$ cat src/rtl/sequence_player.sv
// rtl/sequence_player.sv - Simon Says colour sequence player driven by an 8-bit LFSR.
// Optional abort input is compiled in when ABORT_EN is defined.
module sequence_player #(
    parameter int MAX_LEN    = 16,
    parameter int ON_CYCLES  = 8,
    parameter int OFF_CYCLES = 4,
    parameter int CNT_W      = 8
) (
    input  logic       clk,
    input  logic       reset,
    input  logic       start,
    input  logic [4:0] seq_len,
    input  logic [7:0] seed,
`ifdef ABORT_EN
    input  logic       abort,
`endif
    output logic [1:0] colour_out,
    output logic       oe_out,
    output logic [3:0] step_idx,
    output logic       busy,
    output logic       done
);

    typedef enum logic [1:0] {
        ST_IDLE = 2'd0,
        ST_ON   = 2'd1,
        ST_OFF  = 2'd2,
        ST_DONE = 2'd3
    } state_t;

    localparam logic [4:0]       MAX_LEN_C = 5'(MAX_LEN);
    localparam logic [CNT_W-1:0] ON_LAST   = CNT_W'(ON_CYCLES - 1);
    localparam logic [CNT_W-1:0] OFF_LAST  = CNT_W'(OFF_CYCLES - 1);

    state_t           state_q, state_d;
    logic [CNT_W-1:0] phase_q, phase_d;
    logic [4:0]       len_q, len_d;
    logic [7:0]       lfsr_q, lfsr_d;
    logic [3:0]       step_q, step_d;
    logic [1:0]       colour_q, colour_d;
    logic             oe_q, oe_d;
    logic             busy_q, busy_d;
    logic             done_q, done_d;
    logic             abort_w;
    logic [7:0]       lfsr_next;

`ifdef ABORT_EN
    assign abort_w = abort;
`else
    assign abort_w = 1'b0;
`endif

    assign lfsr_next = {lfsr_q[6:0], lfsr_q[7] ^ lfsr_q[5] ^ lfsr_q[4] ^ lfsr_q[3]};

    always_comb begin
        state_d  = state_q;
        phase_d  = phase_q;
        len_d    = len_q;
        lfsr_d   = lfsr_q;
        step_d   = step_q;
        colour_d = colour_q;
        oe_d     = oe_q;
        busy_d   = busy_q;
        done_d   = 1'b0;
        unique case (state_q)
            ST_IDLE: begin
                oe_d   = 1'b0;
                busy_d = 1'b0;
                if (start && (seq_len != 5'd0)) begin
                    len_d    = (seq_len > MAX_LEN_C) ? MAX_LEN_C : seq_len;
                    // A zero seed would lock the LFSR, so it is promoted to 1.
                    lfsr_d   = (seed == 8'h00) ? 8'h01 : seed;
                    colour_d = lfsr_d[1:0];
                    step_d   = 4'd0;
                    phase_d  = ON_LAST;
                    oe_d     = 1'b1;
                    busy_d   = 1'b1;
                    state_d  = ST_ON;
                end
            end
            ST_ON: begin
                if (phase_q == '0) begin
                    phase_d = OFF_LAST;
                    oe_d    = 1'b0;
                    state_d = ST_OFF;
                end else begin
                    phase_d = phase_q - 1'b1;
                end
            end
            ST_OFF: begin
                if (phase_q != '0) begin
                    phase_d = phase_q - 1'b1;
                end else if ({1'b0, step_q} == (len_q - 5'd1)) begin
                    done_d  = 1'b1;
                    state_d = ST_DONE;
                end else begin
                    lfsr_d   = lfsr_next;
                    colour_d = lfsr_next[1:0];
                    step_d   = step_q + 4'd1;
                    phase_d  = ON_LAST;
                    oe_d     = 1'b1;
                    state_d  = ST_ON;
                end
            end
            ST_DONE: begin
                busy_d  = 1'b0;
                state_d = ST_IDLE;
            end
            default: state_d = ST_IDLE;
        endcase
        // Abort only cuts short an active step; DONE always finishes its pulse.
        if (abort_w && ((state_q == ST_ON) || (state_q == ST_OFF))) begin
            state_d = ST_IDLE;
            oe_d    = 1'b0;
            busy_d  = 1'b0;
            step_d  = 4'd0;
            done_d  = 1'b0;
        end
    end

    always_ff @(posedge clk) begin
        if (reset) begin
            state_q  <= ST_IDLE;
            phase_q  <= '0;
            len_q    <= 5'd0;
            lfsr_q   <= 8'h01;
            step_q   <= 4'd0;
            colour_q <= 2'b00;
            oe_q     <= 1'b0;
            busy_q   <= 1'b0;
            done_q   <= 1'b0;
        end else begin
            state_q  <= state_d;
            phase_q  <= phase_d;
            len_q    <= len_d;
            lfsr_q   <= lfsr_d;
            step_q   <= step_d;
            colour_q <= colour_d;
            oe_q     <= oe_d;
            busy_q   <= busy_d;
            done_q   <= done_d;
        end
    end

    assign colour_out = colour_q;
    assign oe_out     = oe_q;
    assign step_idx   = step_q;
    assign busy       = busy_q;
    assign done       = done_q;

endmodule

$ cat config.mk
export PLATFORM = ihp-sg13g2
export DESIGN_NAME = sequence_player
export DESIGN_NICKNAME = d
export VERILOG_FILES = /design/src/rtl/sequence_player.sv
export SDC_FILE = /design/constraint.sdc
export NUM_CORES = 1
export LEC_CHECK = 0
export BUFFER_PORTS_ARGS = -buffer_cell sg13g2_buf_2
export CORE_ASPECT_RATIO = 1.4
export CORE_MARGIN = 17
export CORE_UTILIZATION = 52
export CTS_BUF_LIST = sg13g2_buf_16
export DETAILED_ROUTE_END_ITERATION = 10
export GPL_TIMING_DRIVEN = 0
export PLACE_DENSITY = 0.77
export SYNTH_ARGS = -nofsm -noshare
export SYNTH_HDL_FRONTEND = slang
export SYNTH_SLANG_ARGS = --single-unit
$ cat constraint.sdc
create_clock -name clk -period 1.2 [get_ports clk]
set_input_delay 0.12 -clock clk [delete_from_list [all_inputs] [get_ports clk]]
set_output_delay 0.12 -clock clk [all_outputs]
set_load 0.1 [all_outputs]
Word-level counts from Yosys, hierarchy flattened
Cells that the tools add are included.
{"block": "totals", "regBits": 32, "latchBits": 0, "ram_bits": 0, "romBits": 0, "wordCells": 72, "memories": 0}
{"block": "op_classes", "addsub": 3, "n_mul": 0, "div": 0, "order_cmp": 1, "eq_ne": 9, "shifts": 0, "n_mux": 31, "bitwise_logic": 4, "reduce_logical": 15}
{"cell": "$mux 8", "count": 8}
{"cell": "$pmux 8 s3", "count": 1}
{"cell": "$logic_not 8->1", "count": 2}
{"cell": "$pmux 8 s2", "count": 1}
{"cell": "$mux 2", "count": 7}
{"cell": "$mux 4", "count": 3}
{"cell": "$ne 2x2->1 const B", "count": 4}
{"cell": "$pmux 2 s4", "count": 1}
{"cell": "$pmux 4 s2", "count": 1}
{"cell": "$reduce_and 4->1", "count": 2}
{"cell": "$reduce_bool 8->1", "count": 1}
{"cell": "$sub 8x1->8 const B", "count": 1}
{"cell": "$reduce_and 3->1", "count": 2}
{"cell": "$eq 4x5->1", "count": 1}
{"cell": "$gt 5x5->1 const B", "count": 1}
{"cell": "$mux 1", "count": 5}
{"cell": "$mux 5", "count": 1}
{"cell": "$reduce_bool 5->1", "count": 1}
{"cell": "$sub 5x1->5 const B", "count": 1}
{"cell": "$add 4x1->4 const B", "count": 1}
{"cell": "$eq 2x2->1 const B", "count": 2}
{"cell": "$pmux 2 s2", "count": 1}
{"cell": "$reduce_bool 2->1", "count": 2}
{"cell": "$ne 3x3->1 const B", "count": 1}
{"cell": "other kinds (10)", "count": 12}

Longest topological paths before layout
Gate-level depths: netlist of the first run.
{"block": "logic_depth", "word_depth": 6, "ltp_mapped": 8}

Least setup slack after synthesis of the first run
No wires, ideal clock.
{"block": "synth_path", "path_kind": "reg-to-reg", "start": "register step_q[1] (netlist: step_idx[1])", "end": "register lfsr_q[0]", "setup_time_ns": 0.129, "arrival_ns": 1.513, "slack_ns": -0.441, "path_stages_with_launch": 8, "path_buffers": 1, "synth_period_minus_slack_ns": 1.641, "cell_sequence": "dfrbpq_1 -> xor2_1 -> mux2_1 -> or3_1 -> o21ai_1 -> buf_2 -> nand2b_1 -> nand3_1"}
{"block": "synth_via", "elab_chain_len": 3}
{"item": "start, declared", "line": "39", "rtl": "logic [3:0] step_q, step_d;"}
{"item": "start signal, assigned", "line": "137", "rtl": "step_q <= step_d;"}
{"item": "$eq 4x5->1", "line": "93", "rtl": "end else if ({1'b0, step_q} == (len_q - 5'd1)) begin"}
{"item": "$ne 2x2->1 (no line)"}
{"item": "$reduce_and 4->1 (no line)"}
{"item": "end signal, assigned", "line": "136", "rtl": "lfsr_q <= lfsr_d;"}
{"item": "end, declared", "line": "38", "rtl": "logic [7:0] lfsr_q, lfsr_d;"}
Every way passes these cells.
A chain may end at the register's enable or synchronous reset.

Worst setup path in the final report of the first run
{"block": "layout_path", "start": "register len_q[1]", "end": "register lfsr_q[7]"}
{"block": "layout_via", "elab_chain_len": 4}
{"item": "start, declared", "line": "37", "rtl": "logic [4:0] len_q, len_d;"}
{"item": "start signal, assigned", "line": "135", "rtl": "len_q <= len_d;"}
{"item": "$sub 5x1->5", "line": "93"}
{"item": "$eq 4x5->1", "line": "93"}
{"item": "$ne 2x2->1 (no line)"}
{"item": "$reduce_and 4->1 (no line)"}
Every way passes these cells.

==> flow_summary_export.csv, run 1 <==
group,metric,value,unit
detailed_routing,antenna_left,0,
power_and_ir_drop,cellLeakagePower,115,nW
yosys,netlist_top_cells_area,"dfrbpq_1 (46%), a21oi_1 (6.4%), nand2_1 (4.9%)",
die,taps,0,
cells_and_area,final_common_cell,"buf_1",
timing,rsz0062_at_grt,"true",
timing,max_freq,0.694,GHz
critical_path,required,1230,ps
clocking,cts-root-buf,"buf_16",
power_and_ir_drop,p_int,3.11,mW
die,core,0.00605,mm2
yosys,synth_cells,217,
critical_path,crit_chain,"xor2_1, mux2_1, or3_1, o21ai_1, buf_4, buf_1, buf_8, nor2b_2, nor3_2",
yosys,synth_top_area_cell,"dfrbpq_1",
timing,setup_ws,-242,ps
yosys,synth.cell_area,0.00328,mm2
timing,setup_viol,19,
cells_and_area,finish.instance_area,0.00486,mm2
cells_and_area,fin_cells,329,
critical_path,crit_type,"flip-flop to flip-flop",
clocking,clock-sinks,31,
die,start_util,54.2,%
cells_and_area,layout-drive-gt1-share,27.4,%
critical_path,cp_num_buf_inv,3,
grt,grt_use_total,8.24,%
critical_path,cp_max_fo,4,
yosys,synth_top_area_share,46.3,%
power_and_ir_drop,power.share.sequential,39.5,%
die,die_width,101,um
detailed_routing,vias_per_cell,5.82,
timing,worst_hold_slack,155,ps
cells_and_area,area.growth.synth_to_final,48.1,%
timing,hold_violations,0,
yosys,yosysSeqAreaShare,46.3,%
critical_path,slowest_delay,200,ps
placed_design,dpl.hpwl,4.55,mm
timing,drv_fanout,0,
cells_and_area,nets,340,
power_and_ir_drop,clock_power_share,37.4,%
cells_and_area,postLayoutCoreUtil,80.3,%
power_and_ir_drop,p_sw,0.946,mW
power_and_ir_drop,switching_share,23.3,%
yosys,ys_ff_latch,31,
die,pin_count,25,
grt,grt_pass1_wl,11.6,mm
cells_and_area,n_fill_cell,241,
timing,clock_skew,3.01,ps
critical_path,startpoint,"len_q[1]",
grt,grt_pass1_vias,1909,
critical_path,r2r_start,"len_q[1]",
detailed_routing,num_vias,1916,
critical_path,start_kind,"flip-flop",
critical_path,r2r-end,"lfsr_q[7]",
placed_design,dp.cells,281,
grt,antenna_found_initial,0,
yosys,ys_warn_count,1,
critical_path,reg2reg_depth,9,
placed_design,gp_congestion,0.492,
critical_path,worstPathArrival,1470,ps
placed_design,numPortBuffers,23,
critical_path,cp.depth,9,
yosys,synth_area_per_cell,15.1,um2
run_status,outcome,"finished, violations left",
power_and_ir_drop,power_density,834,mW/mm2
timing,fin_tns_setup,-3230,ps
power_and_ir_drop,power_frac_comb,23.1,%
clocking,htree_levels,3,
critical_path,critPathTopFamily,"simple AND/OR/NAND/NOR gates",
power_and_ir_drop,finalPower,4.05,mW
detailed_routing,wl,7.67,mm
detailed_routing,drc,0,
grt,overflow,0,
flow_run,maxCapViolations,0,
yosys,ys_types,29,
die,die_y,128,um
timing,tightest_slew,251,ps
clocking,clk_pin_slew,20,ps
critical_path,endpoint_kind,"flip-flop",
detailed_routing,first_iter_violations,168,
placed_design,post-place-ws,-491,ps
timing,slew_violations,0,
clocking,ctsHoldBuffers,0,
timing,slew_headroom,90.0,%
timing,period_minus_slack,1440,ps
grt,grt_max_degree,9,
power_and_ir_drop,peakVddDrop,8.11,mV
detailed_routing,drt_pass1_iterations,4,
clocking,cts_tree,"done",
die,num_rows,24,
critical_path,r2r_setup_slack,-240,ps
cells_and_area,n_antenna_cell,0,
clocking,clockBufferDepth,2,
worst_hold_path,hold_path_class,"input pin to flip-flop",
clocking,clkLatencyLatePin,160,ps
critical_path,crit_end,"lfsr_q[7]",
placed_design,postPlaceCellArea,0.00380,mm2
cells_and_area,final_cell_mix,"buf_1 (33), tiehi (31), buf_2 (28)",
run_status,violations,"setup timing",
die,die-area,0.0129,mm2
detailed_routing,wl_per_cell,23.3,um
timing,period_share,120,%
clocking,numCtsBuffers,9,
critical_path,slowest_stage,"dfrbpq_2",
[cell families after synthesis]
kind of cell / after synthesis / synth area share [%]
other cells: 1 / 0.221
compound gates: 44 / 13.0
simple gates: 107 / 28.9
xor+xnor: 7 / 3.10
buf+inv: 19 / 4.09
flops: 31 / 46.3
mux: 8 / 4.42
[worst min path at each step]
stage,from,endpoint,depth (start not counted)
2_1_floorplan,seq_len[0],len_q[0],2
3_3_place_gp,busy,busy,2
3_5_place_dp,colour_out[0],colour_out[0],2
4_1_cts,seq_len[3],len_q[3],3
5_1_grt,seq_len[3],len_q[3],3
6_report,seq_len[3],len_q[3],3
[cell usage after synthesis]
cell type  instances
or4_1              1
buf_2              2
or2_1              1
tiehi              1
nor3_1            15
and3_1             1
and2_1             2
nand3b_1           3
buf_1              8
nand3_1           12
xor2_1             2
o21ai_1           15
inv_1              8
nor2_1            22
nand4_1            3
a221oi_1           2
or3_1              1
a21oi_1           23
mux2_1             8
a21o_1             3
a21oi_2            1
nor2b_1           10
nor4_2             2
buf_4              1
nand2b_1          10
dfrbpq_1          31
xnor2_1            5
nand2_1           22
nor4_1             2
[power by group through the flow]
stage	clock (mW)	sequential, mW	combinational [mW]
2_1_floorplan	0	1.64	0.398
3_3_place_gp	0	1.60	0.548
3_5_place_dp	0	1.60	0.582
4_1_cts	1.52	1.59	0.820
5_1_grt	1.57	1.61	1.00
6_report	1.52	1.60	0.936
[worst register-to-register path, stage by stage, from the launching register on]
cell	delay, ps
dfrbpq_2	200
xor2_1	120
mux2_1	180
or3_1	170
o21ai_1	150
buf_4	160
buf_1	90
buf_8	80
nor2b_2	110
nor3_2	60
[metal layers]
metal   share of wire, %  wire length [um]  track usage, %
Metal2                56              4320            24.7
Metal3                37              2830            10.1
Metal4               6.6               509           0.789
Metal5              0.13                10               0
[state kept, by name (all words and copies together) (netlist names)]
signal,count
lfsr_q,8
phase_q,8
len_q,5
step_idx,4
state_q,2
busy,1
colour_out,1
done,1
oe_out,1
[timing repair]
action	4_1_cts	5_1_grt
resized for setup	38	25
endpoints found under the setup margin	22	24
pin swaps	16	9
setup buffers	29	12
[cell type report]
class                           instances  area [um2]  area share, %
Tie cell                               31         225           4.63
Buffer                                 10         123           2.54
Inverter                                8        43.5          0.896
Clock inverter                          7        38.1          0.784
Multi-Input combinational cell        166        1730           35.6
Sequential cell                        31        1540           31.6
Clock buffer                            9         408           8.40
Timing Repair Buffer                   67         755           15.5
Note: power is estimated with default switching activity, not from simulation.
==> run 2: changes to the inputs <==
==> constraint.sdc (replaced) <==
create_clock -name clk -period 1.2 [get_ports clk]
set_input_delay 0.18 -clock clk [delete_from_list [all_inputs] [get_ports clk]]
set_output_delay 0.18 -clock clk [all_outputs]
set_load 0.1 [all_outputs]
==> flow_summary_export.csv, run 2 (synthesis results as in run 1) <==
group,metric,value,unit
cells_and_area,area.growth.synth_to_final,48.4,%
detailed_routing,vias_per_cell,5.87,
power_and_ir_drop,finalPower,4.05,mW
detailed_routing,wl,7.68,mm
timing,period_minus_slack,1450,ps
placed_design,postPlaceCellArea,0.00380,mm2
critical_path,slowest_stage,"dfrbpq_2",
timing,period_share,120,%
cells_and_area,multiInputGateArea,0.00173,mm2
die,taps,0,
critical_path,crit_chain,"xor2_1, mux2_1, or3_1, o21ai_1, buf_4, buf_1, buf_8, nor2b_2, nor3_2",
power_and_ir_drop,power.share.sequential,39.5,%
die,start_util,54.2,%
placed_design,dpl.hpwl,4.55,mm
critical_path,endpoint_kind,"flip-flop",
grt,grt_use_total,8.24,%
cells_and_area,final_common_cell,"buf_1",
die,die-area,0.0129,mm2
cells_and_area,nets,341,
critical_path,worstPathArrival,1470,ps
clocking,clock-sinks,31,
critical_path,critPathTopFamily,"simple AND/OR/NAND/NOR gates",
critical_path,cp_num_buf_inv,3,
critical_path,cp_max_fo,4,
power_and_ir_drop,clock_power_share,37.4,%
detailed_routing,antenna_left,0,
cells_and_area,final_cell_mix,"buf_1 (34), tiehi (31), buf_2 (28)",
cells_and_area,finish.instance_area,0.00487,mm2
clocking,cts-root-buf,"buf_16",
flow_run,maxCapViolations,0,
timing,drv_fanout,0,
clocking,htree_levels,3,
clocking,clk_pin_slew,20,ps
timing,setup_ws,-246,ps
clocking,cts_tree,"done",
timing,slew_violations,0,
die,die_width,101,um
clocking,numCtsBuffers,9,
critical_path,slowest_delay,200,ps
timing,hold_violations,0,
die,num_rows,24,
grt,overflow,0,
placed_design,numPortBuffers,23,
die,core,0.00605,mm2
timing,rsz0062_at_grt,"true",
critical_path,crit_type,"flip-flop to flip-flop",
critical_path,start_kind,"flip-flop",
cells_and_area,n_antenna_cell,0,
clocking,clkLatencyLatePin,160,ps
detailed_routing,drt_pass1_iterations,4,
die,die_y,128,um
timing,clock_skew,3.29,ps
grt,grt_max_degree,9,
cells_and_area,seq_area,0.00154,mm2
detailed_routing,dr_wl_metal3,2.85,mm
detailed_routing,drc,0,
clocking,ctsHoldBuffers,0,
detailed_routing,wl_per_cell,23.3,um
detailed_routing,num_vias,1937,
power_and_ir_drop,power_frac_comb,23.1,%
power_and_ir_drop,peakVddDrop,8.10,mV
cells_and_area,top_regs,"lfsr_q: 8 flops, phase_q: 8 flops, len_q: 5 flops",
grt,grt_pass1_vias,1909,
cells_and_area,layout-drive-gt1-share,27.3,%
power_and_ir_drop,p_int,3.11,mW
die,pin_count,25,
worst_hold_path,hold_path_class,"input pin to flip-flop",
power_and_ir_drop,cellLeakagePower,115,nW
power_and_ir_drop,switching_share,23.3,%
power_and_ir_drop,power_density,832,mW/mm2
run_status,outcome,"finished, violations left",
cells_and_area,n_fill_cell,240,
placed_design,post-place-ws,-491,ps
grt,antenna_found_initial,0,
timing,slew_headroom,90.1,%
run_status,violations,"setup timing",
clocking,clockBufferDepth,2,
timing,tightest_slew,248,ps
timing,setup_viol,19,
detailed_routing,first_iter_violations,173,
grt,grt_pass1_wl,11.6,mm
timing,max_freq,0.692,GHz
detailed_routing,routed-wl-metal4,467,um
power_and_ir_drop,p_sw,0.946,mW
timing,fin_tns_setup,-3220,ps
detailed_routing,metal2_length,4.36,mm
critical_path,required,1230,ps
placed_design,gp_congestion,0.492,
cells_and_area,postLayoutCoreUtil,80.5,%
## run 2: cell types whose count changed in the layout (fill, tap and decap cells not counted)
cell   change
buf_1      +1
## run 2: cell type report
cell class	instances	share of cell area, %
clock buffer	9	8.38
clock inverter	7	0.782
multi-input combinational	166	35.5
sequential	31	31.6
tie	31	4.62
timing repair buffer	68	15.6
buffer	10	2.53
inverter	8	0.894
## run 2: through the flow
stage	std cells	hold slack, ps
2_1_floorplan	247	267
3_3_place_gp	270	285
3_5_place_dp	281	289
4_1_cts	326	206
5_1_grt	330	224
6_report	330	218
## run 2: path summary, 6_finish.rpt
| check | endpoint | cells after the start | slack [ps] | start |
|---|---|---|---|---|
| worst max-delay path | lfsr_q[7] | 9 | -250 | len_q[1] |
| worst min-delay path | len_q[3] | 3 | 220 | seq_len[3] |
| worst max register to register | lfsr_q[7] | 9 | -250 | len_q[1] |
| worst min register to register | busy | 2 | 300 | busy |
## run 2: metal layers
| metal | part of all wire [%] | GRT usage, % |
|---|---|---|
| Metal2 | 57 | 24.7 |
| Metal3 | 37 | 10.1 |
| Metal4 | 6.1 | 0.789 |
| Metal5 | 0.052 | 0 |
## run 2: worst reg2reg max path, stage by stage, from the launching register on
cell and delay (ps):
dfrbpq_2 200, xor2_1 120, mux2_1 180, or3_1 170, o21ai_1 150, buf_4 160, buf_1 90, buf_8 70
nor2b_2 110, nor3_2 60
## run 2: what timing repair did
action                                  CTS  global route
pin swaps                                16            10
endpoints found under the setup margin   22            26
cloned                                    0             0
setup buffers                            29            13
resized for setup                        38            25
## run 2: power groups by stage
stage,combinational [mW],clock (mW),sequential (mW)
finish,0.936,1.52,1.60
global route,1.00,1.57,1.61
CTS,0.820,1.52,1.59
detailed placement,0.582,0,1.60
global placement,0.548,0,1.60
floorplan,0.398,0,1.64
==> run 3: changes to the inputs <==
Settings changed: CORE_UTILIZATION 52 to 50, PLACE_DENSITY 0.77 to 0.72.
Clock period 1.2 ns to 1.45 ns, I/O delays scaled along.
==> flow_summary_export.csv, run 3 (synthesis results as in run 1) <==
group,metric,value,unit
run_status,outcome,"complete, no violations",
clocking,clockBufferDepth,2,
worst_hold_path,hold_start,"seq_len[3]",
cells_and_area,fin_cells,309,
power_and_ir_drop,finalPower,3.14,mW
detailed_routing,drc,0,
detailed_routing,wl_per_cell,21.7,um
grt,grt_use_total,7.25,%
placed_design,postPlaceCellArea,0.00379,mm2
clocking,htree_levels,3,
detailed_routing,num_vias,1761,
power_and_ir_drop,peakVddDrop,4.61,mV
timing,drv_fanout,0,
critical_path,r2r_start,"phase_q[2]",
placed_design,dpl.hpwl,4.88,mm
timing,slew_headroom,90.9,%
power_and_ir_drop,cellLeakagePower,139,nW
detailed_routing,dr_wl_metal3,2.44,mm
placed_design,gp_congestion,0.487,
critical_path,endpoint_kind,"flip-flop",
cells_and_area,area.growth.synth_to_final,36.0,%
critical_path,crit_end,"phase_q[7]",
critical_path,reg2reg_depth,8,
critical_path,worstPathArrival,1400,ps
worst_hold_path,hold_path_class,"input pin to flip-flop",
die,die-area,0.0133,mm2
timing,period_share,94.7,%
cells_and_area,finish.instance_area,0.00446,mm2
critical_path,required,1480,ps
cells_and_area,n_antenna_cell,0,
critical_path,r2r_setup_slack,80,ps
cells_and_area,final_cell_mix,"tiehi (31), buf_2 (28), dfrbpq_1 (26)",
cells_and_area,top_regs,"lfsr_q: 8 flops, phase_q: 8 flops, len_q: 5 flops",
critical_path,r2r-end,"phase_q[7]",
timing,hold_violations,0,
cells_and_area,final_common_cell,"tiehi",
detailed_routing,first_iter_violations,149,
clocking,clock-sinks,31,
timing,clock_skew,2.74,ps
die,num_rows,24,
die,die_width,102,um
cells_and_area,layout-drive-gt1-share,17.2,%
detailed_routing,antenna_left,0,
critical_path,cp_max_fo,7,
timing,setup_ws,77.3,ps
grt,grt_pass1_vias,1701,
die,taps,0,
clocking,numCtsBuffers,9,
die,core,0.00618,mm2
clocking,clk_pin_slew,20,ps
critical_path,start_kind,"flip-flop",
flow_run,maxCapViolations,0,
timing,period_minus_slack,1370,ps
timing,tightest_slew,227,ps
grt,antenna_found_initial,0,
grt,overflow,0,
grt,grt_pass1_wl,10.5,mm
critical_path,startpoint,"phase_q[2]",
detailed_routing,vias_per_cell,5.70,
detailed_routing,routed-wl-metal4,287,um
clocking,clkLatencyLatePin,160,ps
critical_path,crit_type,"flip-flop to flip-flop",
clocking,cts_tree,"done",
die,die_y,130,um
cells_and_area,nets,320,
timing,setup_viol,0,
timing,slew_violations,0,
placed_design,post-place-ws,-250,ps
placed_design,dp.cells,281,
timing,worst_hold_slack,259,ps
power_and_ir_drop,power_density,704,mW/mm2
grt,grt_max_degree,9,
die,pin_count,25,
detailed_routing,metal2_length,3.96,mm
timing,max_freq,0.728,GHz
clocking,cts-root-buf,"buf_16",
detailed_routing,wl,6.69,mm
die,start_util,53.1,%
placed_design,numPortBuffers,23,
detailed_routing,drt_pass1_iterations,4,
run 3: cell types whose count changed in the layout (fill, tap and decap cells not counted), moves of 4 or more:
cell      previous run  this run
a21oi_1             18        23
a21oi_2              6         1
buf_1               34        22
buf_8               10         5
dfrbpq_1            20        26
dfrbpq_2            11         5
nor2_1              16        22
nor2_2               6         0
nor3_1              10        14
nor3_2               5         1
run 3: worst max-delay path, cell delays in order (launching register included):
cell      delay, ps
dfrbpq_1        200
nor4_2          170
buf_1           120
nand3_1          90
buf_2           130
nor4_2          210
a21oi_2         150
buf_1           100
a21oi_1          80
run 3: area by class of cell:
type	count	area, um2
fill	298	1720
multi-input combinational	166	1630
sequential	31	1530
buffer	11	138
tie	31	225
clock inverter	7	38.1
clock buffer	9	408
inverter	8	43.5
timing repair buffer	46	454
run 3: per-stage QoR:
| stage | TNS [ps] | utilization [%] |
|---|---|---|
| 6_report | 0 | 72.2 |
| 5_1_grt | -18.2 | 72.2 |
| 4_1_cts | 0 | 69.3 |
| 3_5_place_dp | -2590 | 61.4 |
| 3_3_place_gp | -272 | 60.1 |
| 2_1_floorplan | 0 | - |
run 3: where the power goes:
part           switching [mW]  total (mW)  internal (mW)
combinational           0.320       0.575          0.255
clock                   0.330        1.24          0.914
sequential             0.0458        1.32           1.28
total                   0.696        3.14           2.44
run 3: worst min path at each step:
stage / endpoint / depth (start not counted)
after global placement: colour_out[0] / 2
after detailed placement: colour_out[0] / 2
after floorplan: phase_q[7] / 2
after global routing: len_q[3] / 3
final: len_q[3] / 3
after CTS: len_q[3] / 3
run 3: timing repair:
action,in CTS,in global routing
setup buffers,4,8
cloned,0,0
pin swaps,2,8
gates resized for setup,6,16
hold buffers,0,0
setup endpoints to repair,16,15
hold endpoints to repair,0,0
run 3: layer usage:
metal	GRT usage, %	share of wire, %
Metal2	21.3	59
Metal3	9.25	36
Metal4	0	4.3
Metal5	0	0
